The PDK used here is IHP SG13G2 with a modified .lib file: the timing, capacitance and power values were changed, while the .lef, .gds and wire RC files are unchanged. All results below are for the modified .lib, and differ from what the original PDK gives.

File: config.mk
export PLATFORM = ihp-sg13g2
export DESIGN_NAME = dot_stream_feeder
export DESIGN_NICKNAME = d
export VERILOG_FILES = /design/src/rtl/dot_pkg.sv /design/src/rtl/dot_result_fifo.sv /design/src/rtl/dot_stream_feeder.sv
export SDC_FILE = /design/constraint.sdc
export NUM_CORES = 1
export LEC_CHECK = 0
export ABC_AREA = 1
export BUFFER_PORTS_ARGS = -buffer_cell sg13g2_buf_1
export CAP_MARGIN = 20
export CORE_MARGIN = 22
export CORE_UTILIZATION = 49
export DETAILED_ROUTE_END_ITERATION = 16
export LIB_FILES = /design/modified/sg13g2_stdcell_typ_1p20V_25C.lib
export PLACE_DENSITY_LB_ADDON = 0.05
export SETUP_SLACK_MARGIN = 0.02
export SYNTH_ARGS = -nofsm -noshare
export SYNTH_HDL_FRONTEND = slang
export SYNTH_SLANG_ARGS = --single-unit
export TNS_END_PERCENT = 50
File: constraint.sdc
create_clock -name clk -period 1 [get_ports clk]
set_input_delay 0.2 -clock clk [delete_from_list [all_inputs] [get_ports clk]]
set_output_delay 0.2 -clock clk [all_outputs]
set_load 0.03 [all_outputs]
File: src/rtl/dot_pkg.sv
`default_nettype none
// ----------------------------------------------------------------------------
// dot_pkg: shared sizes, types and the result-width helper for the feeder.
// Rev 1.0
// ----------------------------------------------------------------------------
package dot_pkg;

  function automatic int calc_out_w(input int width, input int n);
    return 2 * width + $clog2(n);
  endfunction

  localparam int WIDTH     = 8;
  localparam int N         = 3;
  localparam int FRAME     = 2 * N;
  localparam int OUT_W     = calc_out_w(WIDTH, N);
  localparam int RES_DEPTH = 2;

  typedef logic [$clog2(FRAME)-1:0] phase_t;
  typedef logic [WIDTH-1:0]         elem_t;

endpackage
`default_nettype wire

File: src/rtl/dot_result_fifo.sv
`default_nettype none
// ----------------------------------------------------------------------------
// dot_result_fifo: small shift-style FIFO whose head is a flop, so rd_data is
// registered. Rev 1.0
// ----------------------------------------------------------------------------
module dot_result_fifo
  import dot_pkg::*;
#(
  parameter int DEPTH = RES_DEPTH,
  parameter int W     = OUT_W
) (
  input  logic                         clk,
  input  logic                         reset,
  input  logic                         push,
  input  logic [W-1:0]                 push_data,
  input  logic                         rd_ready,
  output logic                         rd_valid,
  output logic [W-1:0]                 rd_data,
  output logic [$clog2(DEPTH+1)-1:0]   count
);

  localparam int CW = $clog2(DEPTH + 1);

  logic [W-1:0]  slot    [DEPTH];
  logic [W-1:0]  shifted [DEPTH];
  logic          pop;
  logic [CW-1:0] wr_idx;

  assign rd_valid = (count != '0);
  assign rd_data  = slot[0];
  assign pop      = rd_valid & rd_ready;
  // A simultaneous pop moves everything down one slot, so the write lands lower.
  assign wr_idx   = pop ? (count - CW'(1)) : count;

  for (genvar i = 0; i < DEPTH; i++) begin : g_slot
    if (i < DEPTH - 1) begin : g_mid
      assign shifted[i] = slot[i+1];
    end else begin : g_last
      assign shifted[i] = '0;
    end
  end

  always_ff @(posedge clk) begin
    if (reset) begin
      count <= '0;
      for (int i = 0; i < DEPTH; i++) slot[i] <= '0;
    end else begin
      count <= count + CW'(push) - CW'(pop);
      for (int i = 0; i < DEPTH; i++) begin
        if (push && (wr_idx == CW'(i))) slot[i] <= push_data;
        else if (pop)                   slot[i] <= shifted[i];
      end
    end
  end

endmodule
`default_nettype wire

File: src/rtl/dot_stream_feeder.sv
`default_nettype none
// ----------------------------------------------------------------------------
// dot_stream_feeder: frames A/B vectors onto the dot unit's byte stream and
// collects its results into a small FIFO. Rev 1.0
// ----------------------------------------------------------------------------
module dot_stream_feeder
  import dot_pkg::*;
#(
  parameter int WIDTH     = dot_pkg::WIDTH,
  parameter int N         = dot_pkg::N,
  parameter int OUT_W     = calc_out_w(WIDTH, N),
  parameter int RES_DEPTH = dot_pkg::RES_DEPTH
) (
  input  logic                 clk,
  input  logic                 reset,
  input  logic                 req_valid,
  output logic                 req_ready,
  input  logic [N*WIDTH-1:0]   req_a,
  input  logic [N*WIDTH-1:0]   req_b,
  output logic [WIDTH-1:0]     din,
  input  logic                 run,
  input  logic [OUT_W-1:0]     dout,
  output logic                 res_valid,
  input  logic                 res_ready,
  output logic [OUT_W-1:0]     res_data,
  output logic                 err
);

  localparam int FRAME = 2 * N;
  localparam int PW    = $clog2(FRAME);
  localparam int CW    = $clog2(RES_DEPTH + 1);
  localparam int OW    = CW + 1;

  logic [PW-1:0]          p;
  logic [FRAME*WIDTH-1:0] shreg;
  logic [CW-1:0]          inflight;
  logic [CW-1:0]          fifo_count;
  logic                   streaming;
  logic                   cap_due;
  logic                   last_phase;
  logic                   first_phase;
  logic                   pop;
  logic                   accept;
  logic                   capture;
  logic                   push;
  logic [OW-1:0]          occupancy;

  assign last_phase  = (p == PW'(FRAME - 1));
  assign first_phase = (p == '0);
  assign pop         = res_valid & res_ready;
  assign occupancy   = OW'(fifo_count) + OW'(inflight) - OW'(pop);
  assign req_ready   = !reset && last_phase && (occupancy < OW'(RES_DEPTH));
  assign accept      = req_valid & req_ready;
  assign capture     = first_phase & cap_due;
  assign push        = capture & run;

  always_ff @(posedge clk) begin
    if (reset) begin
      p         <= '0;
      shreg     <= '0;
      din       <= '0;
      inflight  <= '0;
      streaming <= 1'b0;
      cap_due   <= 1'b0;
      err       <= 1'b0;
    end else begin
      p <= last_phase ? '0 : p + PW'(1);

      // a0 goes straight to din; the rest queue behind it, zero-filled at the top.
      if (accept) begin
        din   <= req_a[WIDTH-1:0];
        shreg <= {{WIDTH{1'b0}}, req_b, req_a[N*WIDTH-1:WIDTH]};
      end else begin
        din   <= shreg[WIDTH-1:0];
        shreg <= {{WIDTH{1'b0}}, shreg[FRAME*WIDTH-1:WIDTH]};
      end

      // streaming marks the frame now on din; cap_due marks the one just finished.
      if (last_phase) begin
        streaming <= accept;
        cap_due   <= streaming;
      end

      if (accept)       inflight <= inflight + CW'(1);
      else if (capture) inflight <= inflight - CW'(1);

      if ((capture && !run) || (run && !first_phase)) err <= 1'b1;
    end
  end

  dot_result_fifo #(
    .DEPTH (RES_DEPTH),
    .W     (OUT_W)
  ) u_fifo (
    .clk       (clk),
    .reset     (reset),
    .push      (push),
    .push_data (dout),
    .rd_ready  (res_ready),
    .rd_valid  (res_valid),
    .rd_data   (res_data),
    .count     (fifo_count)
  );

endmodule
`default_nettype wire

File: ihp-sg13g2_excerpts/config.mk
# Excerpt of ihp-sg13g2/config.mk
# A value set with ?= is a default, which the design's own settings replace.
export DONT_USE_CELLS += \
sg13g2_lgcp_1 \
sg13g2_sighold \
sg13g2_slgcp_1 \
sg13g2_dfrbp_2
export IO_PLACER_V ?= Metal2
export IO_PLACER_H ?= Metal3
export CORE_MARGIN ?= 17.5
export PLACE_DENSITY ?= 0.65
export MIN_ROUTING_LAYER    ?= Metal2
export MAX_ROUTING_LAYER    ?= Metal5
File: ihp-sg13g2_excerpts/tech.lef
# Excerpt of ihp-sg13g2/lef/sg13g2_tech.lef
LAYER Metal1
  TYPE ROUTING ;
  DIRECTION HORIZONTAL ;
  PITCH 0.42 ;
  WIDTH 0.16 ;
END Metal1
LAYER Metal2
  TYPE ROUTING ;
  DIRECTION VERTICAL ;
  PITCH 0.48 ;
  WIDTH 0.20 ;
END Metal2
LAYER Metal3
  TYPE ROUTING ;
  DIRECTION HORIZONTAL ;
  PITCH 0.42 ;
  WIDTH 0.20 ;
END Metal3
LAYER Metal4
  TYPE ROUTING ;
  DIRECTION VERTICAL ;
  PITCH 0.48 ;
  WIDTH 0.20 ;
END Metal4
LAYER Metal5
  TYPE ROUTING ;
  DIRECTION HORIZONTAL ;
  PITCH 0.42 ;
  WIDTH 0.20 ;
END Metal5
# Excerpt of ihp-sg13g2/lef/sg13g2_stdcell.lef
SITE CoreSite
  CLASS CORE ;
  SIZE 0.48 BY 3.78 ;
END CoreSite
File: ihp-sg13g2_excerpts/setRC.tcl
# Excerpt of ihp-sg13g2/setRC.tcl
# Resistance in kohm and capacitance in pF, per um of wire. Final timing uses extracted values instead.
set_layer_rc -layer Metal2 -resistance 2.53519E-03 -capacitance 1.69121E-04
set_layer_rc -layer Metal3 -resistance 1.54329E-03 -capacitance 1.82832E-04
set_layer_rc -layer Metal4 -resistance 6.31424E-04 -capacitance 1.66454E-04
set_layer_rc -layer Metal5 -resistance 6.84051E-04 -capacitance 8.57431E-05
set_wire_rc -signal -resistance 2.07259E-03 -capacitance 1.73072E-04
set_wire_rc -clock -resistance 2.48603E-03 -capacitance 1.44812E-04
File: ihp-sg13g2_excerpts/modified/cells.lib
/* modified .lib: these are not the original PDK's values */
/* An excerpt, not the whole library; the values are the modified ones that the flow read. Cells:
   for some kinds of gate, the type with the most instances after synthesis of run 1. Some cells of
   the worst setup path after synthesis of run 1 are included. Delay tables are given for some arcs
   of that path, cut to the rows and columns near its slews and loads. The other tables are samples,
   cut to their first index points. Everything else is left out. */
/* /design/modified/sg13g2_stdcell_typ_1p20V_25C.lib (modified) */
library (sg13g2_stdcell_typ_1p20V_25C) {
  delay_model : table_lookup;
  capacitive_load_unit (1,pf);
  leakage_power_unit : "1pW";
  time_unit : "1ns";
  voltage_unit : "1V";
  input_threshold_pct_fall : 50;
  input_threshold_pct_rise : 50;
  nom_voltage : 1.2;
  output_threshold_pct_fall : 50;
  output_threshold_pct_rise : 50;
  slew_lower_threshold_pct_fall : 20;
  slew_lower_threshold_pct_rise : 20;
  slew_upper_threshold_pct_fall : 80;
  slew_upper_threshold_pct_rise : 80;
  power_lut_template (POWER_7x7ds1) {
    variable_1 : input_transition_time;
    variable_2 : total_output_net_capacitance;
  }
  lu_table_template (TIMING_DELAY_7x7ds1) {
    variable_1 : input_net_transition;
    variable_2 : total_output_net_capacitance;
  }
  power_lut_template (passive_POWER_7x1ds1) {
    variable_1 : input_transition_time;
  }
  cell (sg13g2_a21oi_1) {
    area : 9.072;
    cell_leakage_power : 95.0159;
    pin (Y) {
      direction : "output";
      function : "!((A1*A2)+B1)";
      max_capacitance : 0.3;
      internal_power () {
        related_pin : "B1";
        rise_power (POWER_7x7ds1) {
          index_1 ("0.0186, 0.0966");
          index_2 ("0.001, 0.0234, 0.039");
          values ( \
            "0.00178587, 0.00214219, 0.00210932", \
            "0.00173854, 0.00194401, 0.00198226" \
          );
        }
      }
    }
    pin (A1) {
      direction : "input";
      capacitance : 0.00409893;
      rise_capacitance : 0.00406085;
      fall_capacitance : 0.00413701;
    }
    pin (A2) {
      direction : "input";
      capacitance : 0.00414731;
      rise_capacitance : 0.00421032;
      fall_capacitance : 0.0040843;
    }
    pin (B1) {
      direction : "input";
      capacitance : 0.00391447;
      rise_capacitance : 0.00401037;
      fall_capacitance : 0.00381859;
    }
  }
  cell (sg13g2_a21oi_2) {
    area : 14.5152;
    pin (Y) {
      direction : "output";
      function : "!((A1*A2)+B1)";
      max_capacitance : 0.6;
      timing () {
        related_pin : "A1";
        timing_sense : negative_unate;
        timing_type : combinational;
        cell_rise (TIMING_DELAY_7x7ds1) {
          index_1 ("0.0186, 0.0966");
          index_2 ("0.001, 0.0468");
          values ( \
            "0.0426892, 0.17852", \
            "0.0672979, 0.210893" \
          );
        }
      }
    }
    pin (A1) {
      direction : "input";
      capacitance : 0.00790573;
      rise_capacitance : 0.00783103;
      fall_capacitance : 0.00798043;
    }
    pin (A2) {
      direction : "input";
      capacitance : 0.00826918;
      rise_capacitance : 0.00839305;
      fall_capacitance : 0.00814531;
    }
    pin (B1) {
      direction : "input";
      capacitance : 0.00767055;
      rise_capacitance : 0.00786304;
      fall_capacitance : 0.00747804;
    }
  }
  cell (sg13g2_and3_1) {
    area : 12.7008;
    cell_leakage_power : 192.127;
    pin (X) {
      direction : "output";
      function : "(A*B*C)";
      max_capacitance : 0.3;
      timing () {
        related_pin : "A";
        timing_sense : positive_unate;
        timing_type : combinational;
        cell_rise (TIMING_DELAY_7x7ds1) {
          index_1 ("0.0186, 0.0966, 0.174");
          index_2 ("0.001, 0.0234");
          values ( \
            "0.0782133, 0.143992", \
            "0.105879, 0.172102", \
            "0.126019, 0.193577" \
          );
        }
      }
    }
    pin (A) {
      direction : "input";
      capacitance : 0.00357537;
      rise_capacitance : 0.00356533;
      fall_capacitance : 0.00358539;
    }
    pin (B) {
      direction : "input";
      capacitance : 0.00354532;
      rise_capacitance : 0.00360471;
      fall_capacitance : 0.00348593;
    }
    pin (C) {
      direction : "input";
      capacitance : 0.0035567;
      rise_capacitance : 0.00363302;
      fall_capacitance : 0.00348037;
    }
  }
  cell (sg13g2_buf_1) {
    area : 7.2576;
    cell_leakage_power : 94.8726;
    pin (X) {
      direction : "output";
      function : "A";
      max_capacitance : 0.3;
    }
    pin (A) {
      direction : "input";
      capacitance : 0.00314611;
      rise_capacitance : 0.00318689;
      fall_capacitance : 0.00310533;
    }
  }
  cell (sg13g2_buf_8) {
    area : 23.5872;
    pin (X) {
      direction : "output";
      function : "A";
      max_capacitance : 2.4;
      timing () {
        related_pin : "A";
        timing_sense : positive_unate;
        timing_type : combinational;
        cell_rise (TIMING_DELAY_7x7ds1) {
          index_1 ("0.174, 0.3294");
          index_2 ("0.001, 0.1872");
          values ( \
            "0.0851587, 0.139864", \
            "0.110768, 0.168687" \
          );
        }
      }
    }
    pin (A) {
      direction : "input";
      capacitance : 0.0119064;
      rise_capacitance : 0.0121053;
      fall_capacitance : 0.0117076;
    }
  }
  cell (sg13g2_dfrbpq_1) {
    area : 48.9888;
    cell_leakage_power : 678.986;
    pin (Q) {
      direction : "output";
      function : "IQ";
      max_capacitance : 0.3;
      timing () {
        related_pin : "CLK";
        timing_sense : non_unate;
        timing_type : rising_edge;
        cell_fall (TIMING_DELAY_7x7ds1) {
          index_1 ("0.0186, 0.0966, 0.174");
          index_2 ("0.0234, 0.039, 0.0648");
          values ( \
            "0.131744, 0.153551, 0.189541", \
            "0.155517, 0.17741, 0.213382", \
            "0.171427, 0.193296, 0.229256" \
          );
        }
      }
    }
    pin (CLK) {
      direction : "input";
      capacitance : 0.00357289;
      rise_capacitance : 0.00383046;
      fall_capacitance : 0.00327238;
      internal_power () {
        rise_power (passive_POWER_7x1ds1) {
          index_1 ("0.0186, 0.0966");
          values ( \
            "0.0117096, 0.0113001" \
          );
        }
      }
    }
    pin (D) {
      direction : "input";
      capacitance : 0.00183131;
      rise_capacitance : 0.00181829;
      fall_capacitance : 0.00184434;
    }
    pin (RESET_B) {
      direction : "input";
      capacitance : 0.00656179;
      rise_capacitance : 0.0065746;
      fall_capacitance : 0.00655111;
    }
    ff (IQ,IQN) {
      clear : "RESET_B'";
      clocked_on : "CLK";
      next_state : "D";
    }
  }
  cell (sg13g2_inv_1) {
    area : 5.4432;
    cell_leakage_power : 90.0946;
    pin (Y) {
      direction : "output";
      function : "!(A)";
      max_capacitance : 0.3;
    }
    pin (A) {
      direction : "input";
      capacitance : 0.00364166;
      rise_capacitance : 0.00370738;
      fall_capacitance : 0.00357595;
    }
  }
  cell (sg13g2_inv_8) {
    area : 18.144;
    pin (Y) {
      direction : "output";
      function : "!(A)";
      max_capacitance : 2.4;
      timing () {
        related_pin : "A";
        timing_sense : negative_unate;
        timing_type : combinational;
        cell_rise (TIMING_DELAY_7x7ds1) {
          index_1 ("0.0186, 0.0966");
          index_2 ("0.001, 0.1872, 0.312");
          values ( \
            "0.0135553, 0.0702412, 0.106306", \
            "0.0249412, 0.105422, 0.142947" \
          );
        }
      }
    }
    pin (A) {
      direction : "input";
      capacitance : 0.0285124;
      rise_capacitance : 0.0290222;
      fall_capacitance : 0.0280026;
    }
  }
  cell (sg13g2_nand2_1) {
    area : 7.2576;
    cell_leakage_power : 73.9335;
    pin (Y) {
      direction : "output";
      function : "!(A*B)";
      max_capacitance : 0.3;
      internal_power () {
        related_pin : "B";
        rise_power (POWER_7x7ds1) {
          index_1 ("0.0186, 0.0966");
          index_2 ("0.001, 0.0234, 0.039");
          values ( \
            "0.00230178, 0.00247588, 0.00244675", \
            "0.00212177, 0.00231524, 0.00232138" \
          );
        }
      }
    }
    pin (A) {
      direction : "input";
      capacitance : 0.00395372;
      rise_capacitance : 0.00401087;
      fall_capacitance : 0.00389658;
    }
    pin (B) {
      direction : "input";
      capacitance : 0.00408002;
      rise_capacitance : 0.00424156;
      fall_capacitance : 0.00391847;
    }
  }
  cell (sg13g2_nand3_1) {
    area : 9.072;
    pin (Y) {
      direction : "output";
      function : "!(A*B*C)";
      max_capacitance : 0.3;
      timing () {
        related_pin : "B";
        timing_sense : negative_unate;
        timing_type : combinational;
        cell_fall (TIMING_DELAY_7x7ds1) {
          index_1 ("0.0186, 0.0966, 0.174");
          index_2 ("0.001, 0.0234, 0.039");
          values ( \
            "0.0501159, 0.177324, 0.264745", \
            "0.0745428, 0.209681, 0.297543", \
            "0.0906507, 0.239334, 0.32873" \
          );
        }
      }
    }
    pin (A) {
      direction : "input";
      capacitance : 0.00394528;
      rise_capacitance : 0.00399456;
      fall_capacitance : 0.00389601;
    }
    pin (B) {
      direction : "input";
      capacitance : 0.004123;
      rise_capacitance : 0.00426743;
      fall_capacitance : 0.00397858;
    }
    pin (C) {
      direction : "input";
      capacitance : 0.00408146;
      rise_capacitance : 0.00424734;
      fall_capacitance : 0.00391558;
    }
  }
  cell (sg13g2_nor2_1) {
    area : 7.2576;
    cell_leakage_power : 103.654;
    pin (Y) {
      direction : "output";
      function : "!(A+B)";
      max_capacitance : 0.3;
    }
    pin (A) {
      direction : "input";
      capacitance : 0.00340556;
      rise_capacitance : 0.00337364;
      fall_capacitance : 0.00343748;
    }
    pin (B) {
      direction : "input";
      capacitance : 0.00326935;
      rise_capacitance : 0.0033519;
      fall_capacitance : 0.00318678;
    }
  }
  cell (sg13g2_nor2b_2) {
    area : 12.7008;
    pin (Y) {
      direction : "output";
      function : "!(A+!B_N)";
      max_capacitance : 0.6;
      timing () {
        related_pin : "A";
        timing_sense : negative_unate;
        timing_type : combinational;
        cell_rise (TIMING_DELAY_7x7ds1) {
          index_1 ("0.174, 0.3294");
          index_2 ("0.001, 0.0468");
          values ( \
            "0.057384, 0.219314", \
            "0.0708208, 0.273108" \
          );
        }
      }
    }
    pin (A) {
      direction : "input";
      capacitance : 0.00635225;
      rise_capacitance : 0.00652734;
      fall_capacitance : 0.00617717;
    }
    pin (B_N) {
      direction : "input";
      capacitance : 0.00300213;
      rise_capacitance : 0.00305202;
      fall_capacitance : 0.00295223;
    }
  }
  cell (sg13g2_o21ai_1) {
    area : 9.072;
    cell_leakage_power : 139.304;
    pin (Y) {
      direction : "output";
      function : "!((A1+A2)*B1)";
      max_capacitance : 0.3;
      timing () {
        related_pin : "A1";
        timing_sense : negative_unate;
        timing_type : combinational;
        cell_rise (TIMING_DELAY_7x7ds1) {
          index_1 ("0.0186, 0.0966, 0.174");
          index_2 ("0.001, 0.0234, 0.039");
          values ( \
            "0.0641678, 0.214682, 0.317745", \
            "0.0915344, 0.245791, 0.349125", \
            "0.109329, 0.272414, 0.376127" \
          );
        }
      }
    }
    pin (A1) {
      direction : "input";
      capacitance : 0.00509104;
      rise_capacitance : 0.00523091;
      fall_capacitance : 0.00495117;
    }
    pin (A2) {
      direction : "input";
      capacitance : 0.00504431;
      rise_capacitance : 0.00532659;
      fall_capacitance : 0.00476203;
    }
    pin (B1) {
      direction : "input";
      capacitance : 0.00484654;
      rise_capacitance : 0.00498243;
      fall_capacitance : 0.00471066;
    }
  }
  cell (sg13g2_or2_2) {
    area : 10.8864;
    cell_leakage_power : 158.032;
    pin (X) {
      direction : "output";
      function : "(A+B)";
      max_capacitance : 0.6;
      timing () {
        related_pin : "A";
        timing_sense : positive_unate;
        timing_type : combinational;
        cell_rise (TIMING_DELAY_7x7ds1) {
          index_1 ("0.0186, 0.0966");
          index_2 ("0.001, 0.0468, 0.078");
          values ( \
            "0.0792271, 0.164443, 0.216391", \
            "0.128665, 0.214795, 0.266723" \
          );
        }
      }
    }
    pin (A) {
      direction : "input";
      capacitance : 0.00353677;
      rise_capacitance : 0.00351989;
      fall_capacitance : 0.00355366;
    }
    pin (B) {
      direction : "input";
      capacitance : 0.00328843;
      rise_capacitance : 0.00336388;
      fall_capacitance : 0.00321296;
    }
  }
  cell (sg13g2_tiehi) {
    area : 7.2576;
    cell_leakage_power : 54.0015;
    pin (L_HI) {
      direction : "output";
      function : "1";
    }
  }
}
(results with the modified .lib)
* Word-level counts from Yosys, hierarchy flattened
Memories as Yosys holds them, arrays and structs flattened.
Cells that the tools add are included.
** Word-level totals
- Flip-flop bits (word level) :: 66
- RAM bits :: 36
- Logic and storage cells :: 67
- Memories :: 1
** Cells by class
- $add $sub $neg :: 8
- Magnitude comparators :: 1
- Equality and inequality tests :: 2
- Muxes and demuxes :: 24
- Bitwise operators :: 8
- Reduce and logical (&&, ||, !) cells :: 15
** Memories
- u_fifo.slot :: depth 2, width 18, read ports 2, clocked after Yosys merged registers in 0, write ports 2, line dot_result_fifo.sv:24 : logic [W-1:0] slot [DEPTH];
** Operators by type and width (number)
- 18-bit 2-to-1 mux :: 4
- 40-bit 2-to-1 mux :: 1
- 1-bit 2-to-1 mux :: 15
- 8-bit 2-to-1 mux :: 1
- 1-bit logical AND :: 6
- 2-bit 2-to-1 mux :: 3
- 1-bit bitwise AND :: 4
- 1-bit OR :: 4
- 2-bit nonzero test :: 2
- 2-bit by 1-bit subtractor with 2-bit output (second input constant) :: 2
- 2-bit by 2-bit adder with 3-bit output :: 1
- 3-bit by 1-bit adder with 3-bit output (second input constant) :: 1
- 3-bit equality test (second input constant) :: 1
- 1-bit logical NOT :: 3
- 3-bit logical NOT :: 1
- 3-bit by 2-bit less-than comparator with 1-bit output (second input constant) :: 1
- 3-bit by 1-bit subtractor with 3-bit output :: 1
- 2-bit by 1-bit adder with 2-bit output :: 1
- 2-bit by 1-bit adder with 2-bit output (second input constant) :: 1
- 2-bit by 1-bit equality test with 1-bit output (second input constant) :: 1
- 2-bit logical NOT :: 1
- 2-bit OR reduction :: 1
- 2-bit by 1-bit subtractor with 2-bit output :: 1
- 1-bit logical OR :: 1

* Longest topological paths before layout
Gate-level depths: netlist of run 1.
- Word-level depth :: 10
- Gate-level depth with buffers :: 11

* By module
A second synthesis of run 1 with hierarchy kept.
** Unflattened totals
- Cells, all modules :: 524
- Area total of the unflattened synthesis :: 8910.5 um^2
** By module, submodules not included
- dot_stream_feeder :: instances 1, cells an instance 256, area an instance 5103.9 um^2, seq. area each 2743.4 um^2
- dot_result_fifo :: instances 1, cells an instance 268, area an instance 3806.6 um^2, seq. area each 1861.6 um^2

* Least setup slack after synthesis of run 1
OpenSTA, ideal clock, no wires.
- Path kind :: flip-flop to flip-flop
- Start point :: reg p[1]
- End point :: mem u_fifo.slot[0][10] (netlist bit)
- Arrival :: 1.025 ns
- Slack :: -0.099 ns
- Stages on the path, launching flop included :: 9
- Buffers on the path :: 1
- Clock period less this slack :: 1.099 ns
- Cells stage by stage :: dfrbpq_1 > inv_8 > nand4_1 > nor2b_2 > nand2_2 > a21oi_2 > buf_8 > nand3_1 > nand2_1
** RTL lines
- start: declaration :: line dot_stream_feeder.sv:34 : logic [PW-1:0] p;
- start signal: assignment :: line dot_stream_feeder.sv:67 : p <= last_phase ? '0 : p + PW'(1);
- end: declaration :: line dot_result_fifo.sv:24

* Use of the excerpt's cells after synthesis of run 1
** Cells by type
- dfrbpq_1 :: number 94, total area 4604.9 um^2
- nand2_1 :: number 69, total area 500.8 um^2
- inv_1 :: number 65, total area 353.8 um^2
- a21oi_1 :: number 60, total area 544.3 um^2
- o21ai_1 :: number 51, total area 462.7 um^2
- nand3_1 :: number 35, total area 317.5 um^2
- nor2_1 :: number 19, total area 137.9 um^2
- buf_1 :: number 16, total area 116.1 um^2
- buf_8 :: number 2, total area 47.2 um^2
- a21oi_2 :: number 2, total area 29.0 um^2
- inv_8 :: number 1, total area 18.1 um^2
- and3_1 :: number 1, total area 12.7 um^2
- nor2b_2 :: number 1, total area 12.7 um^2
- or2_2 :: number 1, total area 10.9 um^2
- tiehi :: number 1, total area 7.3 um^2
- types not in the excerpt (11) :: number 51, total area 513.5 um^2
- total :: number 469, total area 7689.4 um^2

* Cell delays on the worst setup path before layout of run 1
OpenSTA, ideal clock, no wires.
** Start of the path
- Path kind :: flip-flop to flip-flop
- Launch clock arrival :: 0.0000 ns
** Arcs
- dfrbpq_1 :: pins CLK->Q, edge in and out rise->fall, slew at the input 0.0000 ns, fanout 3, load capacitance 0.0369 pF, cell delay 0.1449 ns
- inv_8 :: pins A->Y, edge in and out fall->rise, slew at the input 0.0748 ns, fanout 5, load capacitance 0.0204 pF, cell delay 0.0295 ns
- nand4_1 :: pins B->Y, edge in and out rise->fall, slew at the input 0.0232 ns, fanout 4, load capacitance 0.0172 pF, cell delay 0.1898 ns
- nor2b_2 :: pins A->Y, edge in and out fall->rise, slew at the input 0.2066 ns, fanout 4, load capacitance 0.0251 pF, cell delay 0.1499 ns
- nand2_2 :: pins A->Y, edge in and out rise->fall, slew at the input 0.1348 ns, fanout 3, load capacitance 0.0191 pF, cell delay 0.1007 ns
- a21oi_2 :: pins A1->Y, edge in and out fall->rise, slew at the input 0.0803 ns, fanout 9, load capacitance 0.0462 pF, cell delay 0.2024 ns
- buf_8 :: pins A->X, edge in and out rise->rise, slew at the input 0.2150 ns, fanout 10, load capacitance 0.0427 pF, cell delay 0.1043 ns
- nand3_1 :: pins B->Y, edge in and out rise->fall, slew at the input 0.0309 ns, fanout 1, load capacitance 0.0039 pF, cell delay 0.0706 ns
- nand2_1 :: pins A->Y, edge in and out fall->rise, slew at the input 0.0553 ns, fanout 1, load capacitance 0.0018 pF, cell delay 0.0332 ns
** End of the path
- Arrival :: 1.0252 ns
- Required time :: 0.9260 ns
- Slack :: -0.0993 ns

(results with the modified .lib)
==> out/qor.txt, run 1 <==
Placed Cells -> 713
Hold WC Path Type -> in2reg
worst setup margin -> -0.0361 ns
Die Span Y -> 169 um
CP Max Fanout -> 8
largest net degree at the start of global routing -> 17
largest family of logic cells by synthesized area -> simple AND/OR/NAND/NOR gates
r2r setup slk -> -0.04 ns
Seq cells post-synth -> 94
CTS sink count -> 94
Final min period -> 1.04 ns
Area growth syn-to-layout -> 39.5%
Root Driver -> buf_4
WS Path Type -> reg2reg
Final ANT Viol Nets -> 0
RSZ-0062 raised after global routing -> true
antenna cells -> 0
core box area -> 15100 um2
sequential power share -> 66.2%
clock buffer count from CTS -> 17
CP max-delay cell -> nand4_1
worst-case hold slack -> 0.0431 ns
grt ovf -> 0
critical-path cell list -> inv_8 -> nand4_1 -> nor2b_2 -> buf_2 -> nand2_2 -> a21oi_2 -> buf_4 -> nand3_1 -> nand2_1
RR Endpoint -> u_fifo.slot[0][12]
crit share post-route -> 104%
vias in the first global route -> 3773
pins over their fanout limit -> 1
status -> complete, but fails checks
Total GRT Usage -> 6.91%
Ports -> 100
Register Area -> 4610 um2
Worst-Margin Slew -> 0.177 ns
CTS max path bufs -> 2
Hold Path End -> shreg[32]
ratio of cells with drive above 1 in the final layout -> 16.4%
initial antenna violation count -> 0
clock transition at the registers of the reported paths -> 0.03 ns
Detailed Route Iter0 Violations -> 99
cts hold-fix bufs -> 0
WL/cell -> 18.6 um
synth unique cells -> 26
DP HPWL -> 11200 um
Hold Path Stages -> 2
Port Buffers -> 99
area of the multi-input gates -> 2590 um2
critical path depth -> 9
Critical Path Start Type -> flip-flop
Clk network pwr share -> 29.7%
DRC -> 0
delay-heaviest family, CP -> simple AND/OR/NAND/NOR gates
r2r worst-path depth -> 9
pwr/cell area -> 766 nW/um2
Final setup viols -> 32
Starting Density -> 50.9%
die width -> 169 um
switching part of the total power -> 17.0%
Clock Latency Late Sink -> 0.27 ns
WP data required -> 1.20 ns
syn avg cell area -> 16.4 um2
switching power total -> 0.00140 W
CTS tree -> built
Buf+Inv Stages, Crit Path -> 3
Comb power frac -> 4.1%
die area -> 28700 um2
vias per std cell -> 4.63
drt pass-1 iters -> 4
number of well taps -> 0
via count -> 3529
Post-layout nets -> 820
final hold vios -> 0
Primary FF master, synth -> dfrbpq_1
Post-Layout Cell Count -> 762
fmax -> 965 MHz
Compound-Gate Fraction of Synth Area -> 13.5%
Worst VDD drop -> 16.0 mV
post-layout util -> 71.1%
final WL -> 14100 um
crit end category -> flip-flop
Max-cap violations -> 0
row count -> 32
most frequent cells in the layout -> 155 x buf_1, 94 x tiehi, 91 x dfrbpq_1
first-pass GRT wire length -> 22700 um
RR Startpoint -> p[1]
H-tree levels -> 4
Pleak -> 327 nW
commonest non-fill, non-tap cell in the layout -> buf_1
internal power -> 0.00682 W
hold_sp -> req_b[16]
failing checks -> fanout limit, setup timing
fillers -> 756
simple-gate portion of the synthesized area -> 18.3%
gpl congestion -> 0.530
slew margin rel. -> 92.9%
proportion of synthesized area in mux cells -> 0%
Seq/Total Area, Yosys -> 59.9%
Post-Syn Area -> 7690 um2
post-synthesis xor/xnor area fraction -> 0%
arrival time worst endpoint -> 1.23 ns
Ys Warns -> 1
worst clock skew -> 0.00337 ns
CP peak stage delay -> 0.16 ns
Gate Count Post-Synth -> 469
fin. max-slew vios -> 0
==> how the worst max path moves through the flow <==
stage | endpoint | from
floorplan | u_fifo.slot[0][10] | p[0]
global placement | shreg[9] | res_ready
detailed placement | din[1] | res_ready
CTS | req_ready | p[1]
global route | u_fifo.slot[0][12] | p[1]
finish | u_fifo.slot[0][12] | p[1]
==> sequential cells by signal, summed over array words and instances (netlist names) <==
name          count
streaming         1
u_fifo.slot      36
u_fifo.count      2
shreg            40
inflight          2
din               8
cap_due           1
err               1
p                 3
==> stage by stage <==
stage	instance area (um2)	worst slack (ns)	setup TNS, ns	power [W]
2_1_floorplan	8400	-0.0692	-1.15	0.00567
6_report	10700	-0.0361	-0.724	0.00822
4_1_cts	10500	-0.0674	-0.165	0.00827
3_5_place_dp	9660	-0.0885	-3.26	0.00580
5_1_grt	10700	-0.158	-6.96	0.00845
3_3_place_gp	9660	-0.0689	-2.32	0.00579
==> final cells by class <==
class / count / share of cell area [%]
clock inverters: 2 / 0.101
tie cells: 94 / 6.36
clock buffers: 30 / 4.53
flip-flops and latches: 94 / 43.0
multi-input cells: 281 / 24.1
inverters: 70 / 3.96
repair buffers: 191 / 18.0
==> power by group through the flow <==
stage / Sequential, W / Clock, W / Combinational, W
2_1_floorplan: 0.00549 / 0 / 0.000174
3_3_place_gp: 0.00549 / 0 / 0.000306
3_5_place_dp: 0.00549 / 0 / 0.000309
4_1_cts: 0.00544 / 0.00250 / 0.000322
5_1_grt: 0.00544 / 0.00263 / 0.000375
6_report: 0.00544 / 0.00244 / 0.000335
==> layer usage <==
metal | GRT usage [%] | up-vias | wire length [um]
Metal1 | - | 2050 | -
Metal2 | 18.5 | 1426 | 8120
Metal3 | 10.1 | 51 | 5790
Metal5 | 0 | - | 6
Metal4 | 0 | 2 | 224
==> Yosys cell counts (2+ instances only) <==
cell      count  area (um2)
dfrbpq_1     94        4600
nand2_1      69         501
inv_1        65         354
a21oi_1      60         544
o21ai_1      51         463
nand3_1      35         318
nand2b_1     21         191
nor2_1       19         138
buf_1        16         116
nor2b_1      10        90.7
nand2_2       5        54.4
buf_2         3        27.2
inv_4         3        32.7
nand2b_2      3        43.5
a21oi_2       2        29.0
buf_4         2        29.0
buf_8         2        47.2
==> what timing repair did <==
| item | in CTS | in global routing |
|---|---|---|
| gates resized for setup | 37 | 32 |
| setup buffers | 16 | 8 |
| pin swaps | 19 | 21 |
| setup endpoints to repair | 76 | 83 |
==> kinds of logic (layout without fill, tap and decap cells) <==
kind of cell,count (synthesis),after routing
AND/OR/NAND/NOR,168,168
AO/OA/AOI/OAI,113,113
flip-flops,94,94
buffers and inverters,93,293
other,1,94
(Power assumes the default switching activity.)
==> inputs of run 2 (changes only) <==
Settings changed: CORE_UTILIZATION 49 to 51, SYNTH_HIERARCHICAL from default to 1.
(results with the modified .lib)
==> run 2 against run 1 <==
The run still ends with fanout limit, setup timing unresolved; clock power is essentially flat; critical endpoint is now req_ready; routed wire length is 22% higher; flip-flop and latch count unchanged; global-route usage increased by 0.51 points; area after synthesis is 16% higher; sequential share of layout area is 6.0 points lower; sequential power about the same; hold slack improved by 0.0014 ns; first-iteration DRC count up 100%; power increased by 0.63%; die area rose by 8.3%; worst setup slack lost 0.24 ns.
==> out/qor.txt, run 2 <==
status -> complete, but fails checks
failing checks -> fanout limit, setup timing
fillers -> 768
Seq cells post-synth -> 94
Max-cap violations -> 0
Detailed Route Iter0 Violations -> 202
Worst-Margin Slew -> 0.228 ns
Ports -> 100
commonest non-fill, non-tap cell in the layout -> buf_1
DP HPWL -> 12700 um
pins over their fanout limit -> 1
cell with the most instances after synthesis -> dfrbpq_1
worst setup margin -> -0.274 ns
area of the multi-input gates -> 3640 um2
Register Area -> 4610 um2
CP Max Fanout -> 3
vias per std cell -> 4.71
Seq/Total Area, Yosys -> 51.7%
fmax -> 785 MHz
crit end category -> primary output
crit share post-route -> 127%
Primary FF master, synth -> dfrbpq_1
worst-case hold slack -> 0.0445 ns
syn avg cell area -> 17.0 um2
Final setup viols -> 86
final WL -> 17300 um
Clock Latency Late Sink -> 0.27 ns
Synth area leaders -> dfrbpq_1 52%, nor2_2 7.6%, nor3_2 7.3%, nand3_1 6.1%, nand2_1 4.7%
initial antenna violation count -> 0
Total GRT Usage -> 7.42%
cts hold-fix bufs -> 0
H-tree levels -> 4
number of well taps -> 0
Synth top area share -> 51.7%
DRC -> 0
sequential power share -> 65.8%
CTS max path bufs -> 2
synth unique cells -> 29
Commonest cells post-synth -> 94 x dfrbpq_1, 62 x nor2_2, 60 x nand3_1, 58 x nand2_1, 54 x nor2_1
gpl congestion -> 0.530
switching power total -> 0.00143 W
Final min period -> 1.27 ns
final hold vios -> 0
Worst VDD drop -> 10.7 mV
Final ANT Viol Nets -> 0
clock buffer count from CTS -> 17
Root Driver -> buf_4
slew margin rel. -> 90.9%
WS Path Type -> reg2out
pre-CTS WS -> -0.258 ns
fin. max-slew vios -> 0
Post-Syn Area -> 8910 um2
RSZ-0062 raised after global routing -> true
grt ovf -> 0
Critical Path Start Type -> flip-flop
ratio of cells with drive above 1 in the final layout -> 30.7%
dominant cell type by area after synthesis -> dfrbpq_1
Post-layout nets -> 903
Ys Warns -> 4
Port Buffers -> 99
die width -> 176 um
biggest regs -> shreg x40, u_fifo/slot x36, din x8
row count -> 34
Gate Count Post-Synth -> 524
via count -> 3977
internal power -> 0.00684 W
antenna cells -> 0
Die Span Y -> 176 um
post-layout util -> 73.5%
WP data required -> 0.80 ns
pwr/cell area -> 663 nW/um2
Clk network pwr share -> 29.7%
Starting Density -> 52.5%
vias in the first global route -> 4270
core box area -> 17000 um2
CTS tree -> built
Hold WC Path Type -> in2reg
Area growth syn-to-layout -> 40.0%
CTS sink count -> 94
worst clock skew -> 0.00315 ns
switching part of the total power -> 17.3%
most frequent cells in the layout -> 170 x buf_1, 94 x tiehi, 92 x nor2_2
Comb power frac -> 4.6%
clock transition at the registers of the reported paths -> 0.03 ns
Top reg by flops -> shreg
arrival time worst endpoint -> 1.07 ns
first-pass GRT wire length -> 26400 um
die area -> 31000 um2
Power, Total -> 0.00827 W
Pleak -> 372 nW
WL/cell -> 20.4 um
drt pass-1 iters -> 4
largest net degree at the start of global routing -> 17
max FFs per register -> 40
## run 2: what timing repair did
| item | CTS | global route |
|---|---|---|
| pin swaps | 26 | 40 |
| setup buffers | 24 | 25 |
| endpoints found under the hold margin | 0 | 0 |
| gates resized for setup | 74 | 38 |
| endpoints found under the setup margin | 88 | 88 |
## run 2: metrics by stage
stage	cell area (um2)	TNS (ns)	cells
floorplan	9650	-8.66	616
global placement	10800	-12.50	775
detailed placement	10800	-15.45	775
CTS	12200	-8.73	830
global route	12500	-19.34	844
finish	12500	-11.81	844
## run 2: logic make-up (layout without fill, tap and decap cells)
| logic type | Yosys count | in the layout | share of synthesized area [%] |
|---|---|---|---|
| AND/OR/NAND/NOR | 321 | 321 | 35.9 |
| flip-flops | 94 | 94 | 51.7 |
| buffers and inverters | 78 | 306 | 9.18 |
| AO/OA/AOI/OAI | 27 | 27 | 2.75 |
| other | 2 | 94 | 0.163 |
| XOR/XNOR | 2 | 2 | 0.326 |
## run 2: power by group through the flow
stage                     Sequential (W)  Combinational (W)  Clock, W
final                            0.00544           0.000377   0.00245
after detailed placement         0.00549           0.000335         0
after floorplan                  0.00549           0.000187         0
after CTS                        0.00544           0.000362   0.00252
after global placement           0.00548           0.000331         0
after global routing             0.00544           0.000414   0.00265
## run 2: metal layers
layer / global-route usage [%] / routed length (um)
Metal3: 11.3 / 7070
Metal4: 0.0879 / 345
Metal5: 0 / 0
Metal2: 19.2 / 9840
## run 2: final timing paths
| path | from | end | slack (ns) | cells after the start |
|---|---|---|---|---|
| hold / removal | req_b[23] | shreg[39] | 0.04 | 2 |
| hold reg to reg | shreg[29] | shreg[21] | 0.21 | 2 |
| setup reg to reg | u_fifo/count[0] | shreg[28] | -0.24 | 16 |
| setup / recovery | u_fifo/count[0] | req_ready | -0.27 | 11 |
## run 2: critical path: stages, from the launching register on
cell and delay, ns:
dfrbpq_2 0.13, nor2_2 0.05, inv_4 0.03, nand2_2 0.05, buf_1 0.06, nor2_2 0.07, nand2_1 0.06, nor2b_2 0.09
nor2_2 0.06, buf_1 0.06, and2_2 0.10, buf_8 0.06
## run 2: area by class of cell
class                   count  area share (%)
flip-flops and latches     94            37.0
repair buffers            225            21.9
multi-input cells         350            29.2
tie cells                  94            5.47
inverters                  50            2.53
clock inverters             2          0.0873
clock buffers              29            3.84
==> inputs of run 3 (changes only) <==
Settings changed: CELL_PAD_IN_SITES_DETAIL_PLACEMENT from default to 0, CELL_PAD_IN_SITES_GLOBAL_PLACEMENT from default to 2, CORE_UTILIZATION 51 to 34.
(results with the modified .lib)
==> run 3 against run 2 <==
Highest routed layer unchanged; combinational power down 3%; clock power grew 58%; sequential power is essentially flat; worst setup slack better by 0.052 ns; flip-flop and latch count stayed put; first-iteration DRC count shrank 57%; global-route usage is 1.7 points lower; clock skew rose by 0.0032 ns; sequential share of layout area decreased by 0.47 points; utilization fell by 24 points; the flow still finishes with violations (fanout limit, setup timing); via count shrank 2.6%.
==> out/qor.txt, run 3 (synthesis gave the netlist of run 2 again) <==
worst-case hold slack -> 0.0725 ns
Placed Cells -> 784
Post-layout nets -> 897
post-layout util -> 49.2%
Clk network pwr share -> 39.9%
CP peak stage delay -> 0.12 ns
failing checks -> fanout limit, setup timing
pins over their fanout limit -> 1
sequential power share -> 56.3%
final hold vios -> 0
r2r worst-path depth -> 17
RR Endpoint -> shreg[26]
switching power total -> 0.00172 W
WS Path Type -> reg2out
most frequent cells in the layout -> 170 x buf_1, 94 x tiehi, 90 x dfrbpq_1
crit share post-route -> 122%
DRC -> 0
die area -> 42400 um2
switching part of the total power -> 17.8%
Ports -> 100
number of well taps -> 0
total negative slack -> -8.74 ns
antenna cells -> 0
pre-CTS WS -> -0.252 ns
largest net degree at the start of global routing -> 17
WL/cell -> 20.8 um
Clock Latency Late Sink -> 0.24 ns
crit end category -> primary output
Comb power frac -> 3.8%
clock transition at the registers of the reported paths -> 0.02 ns
gpl congestion -> 0.528
CP max-delay cell -> dfrbpq_2
Starting Density -> 34.7%
drt pass-1 iters -> 4
max FFs per register -> 40
Area growth syn-to-layout -> 41.8%
Hold WC Path Type -> in2reg
Detailed Route Iter0 Violations -> 86
Top reg by flops -> shreg
CTS tree -> built
fin. max-slew vios -> 0
biggest regs -> shreg x40, u_fifo/slot x36, din x8
H-tree levels -> 4
fmax -> 819 MHz
WP data required -> 0.80 ns
Final setup viols -> 86
Worst-Margin Slew -> 0.215 ns
worst clock skew -> 0.00637 ns
final WL -> 17400 um
Top cell by count, worst path -> nand2_1
CTS max path bufs -> 2
CP startpoint -> u_fifo/count[0]
Critical Path Start Type -> flip-flop
pwr/cell area -> 766 nW/um2
Total GRT Usage -> 5.70%
row count -> 42
arrival time worst endpoint -> 1.02 ns
Port Buffers -> 99
internal power -> 0.00796 W
RSZ-0062 raised after global routing -> true
worst setup margin -> -0.222 ns
r2r setup slk -> -0.19 ns
grt ovf -> 0
vias in the first global route -> 4319
Root Driver -> buf_8
Pleak -> 854 nW
Post-Layout Cell Count -> 839
slew margin rel. -> 91.4%
first-pass GRT wire length -> 27400 um
ratio of cells with drive above 1 in the final layout -> 29.0%
RR Startpoint -> u_fifo/count[0]
Final ANT Viol Nets -> 0
die width -> 206 um
commonest non-fill, non-tap cell in the layout -> buf_1
critical-path cell list -> nor2_2 -> inv_4 -> nand2_2 -> nand2b_2 -> buf_2 -> nand3_1 -> nand2_1 -> nand2_1 -> nand2_1 -> buf_1 -> and2_1 -> buf_4
status -> complete, but fails checks
initial antenna violation count -> 0
Worst VDD drop -> 15.3 mV
via count -> 3872
core box area -> 25700 um2
cts hold-fix bufs -> 0
CTS sink count -> 94
DP HPWL -> 13700 um
Max-cap violations -> 0
vias per std cell -> 4.62
CP Max Fanout -> 3
Die Span Y -> 206 um
critical path endpoint -> req_ready
clock buffer count from CTS -> 17
Final min period -> 1.22 ns
## run 3: power by group through the flow
stage / sequential, W / clock [W] / combinational, W
after floorplan: 0.00549 / 0 / 0.000187
after global placement: 0.00548 / 0 / 0.000337
after detailed placement: 0.00549 / 0 / 0.000336
after CTS: 0.00545 / 0.00397 / 0.000356
after global routing: 0.00545 / 0.00412 / 0.000407
final: 0.00545 / 0.00387 / 0.000365
## run 3: worst max-delay path, delay by kind of cell, from the launching register on
kind                   cells  cell delay (ns)
buffers and inverters      4             0.22
DFF                        1             0.12
and+or+nand+nor            8             0.44
## run 3: layer usage
layer   up-vias  track usage [%]  routed length (um)  share of wire [%]
Metal3       16             9.97                8180                 47
Metal5        -                0                   0                  0
Metal1     2249                -                   -                  -
Metal4        0                0                  52               0.30
Metal2     1607             13.1                9190                 53
## run 3: layout make-up
type	count	area [um2]
multi-input cells	350	3600
tie cells	94	682
clock buffers	30	844
clock inverters	2	10.9
repair buffers	219	2570
flip-flops and latches	94	4610
fillers	1550	13000
inverters	50	316
## run 3: what timing repair did
action | in CTS | in global routing
setup buffers | 11 | 18
pin swaps | 37 | 31
setup endpoints to repair | 88 | 88
resized for setup | 53 | 39
hold endpoints to repair | 0 | 0
## run 3: worst min-delay path by stage
| stage | slack (ns) | end | cells after the start | startpoint |
|---|---|---|---|---|
| after global placement | 0.21 | din[7] | 2 | shreg[7] |
| after detailed placement | 0.21 | shreg[23] | 2 | shreg[31] |
| after global routing | 0.05 | shreg[32] | 2 | req_b[16] |
| after floorplan | 0.18 | p[0] | 1 | p[0] |
| after CTS | 0.05 | shreg[34] | 2 | req_b[18] |
| final | 0.07 | shreg[33] | 2 | req_b[17] |
## run 3: metrics by stage
step	total power [W]	area [um2]
final	0.00968	12600
after global routing	0.00998	12600
after CTS	0.00977	12300
after detailed placement	0.00582	10900
after global placement	0.00582	10900
after floorplan	0.00568	9650
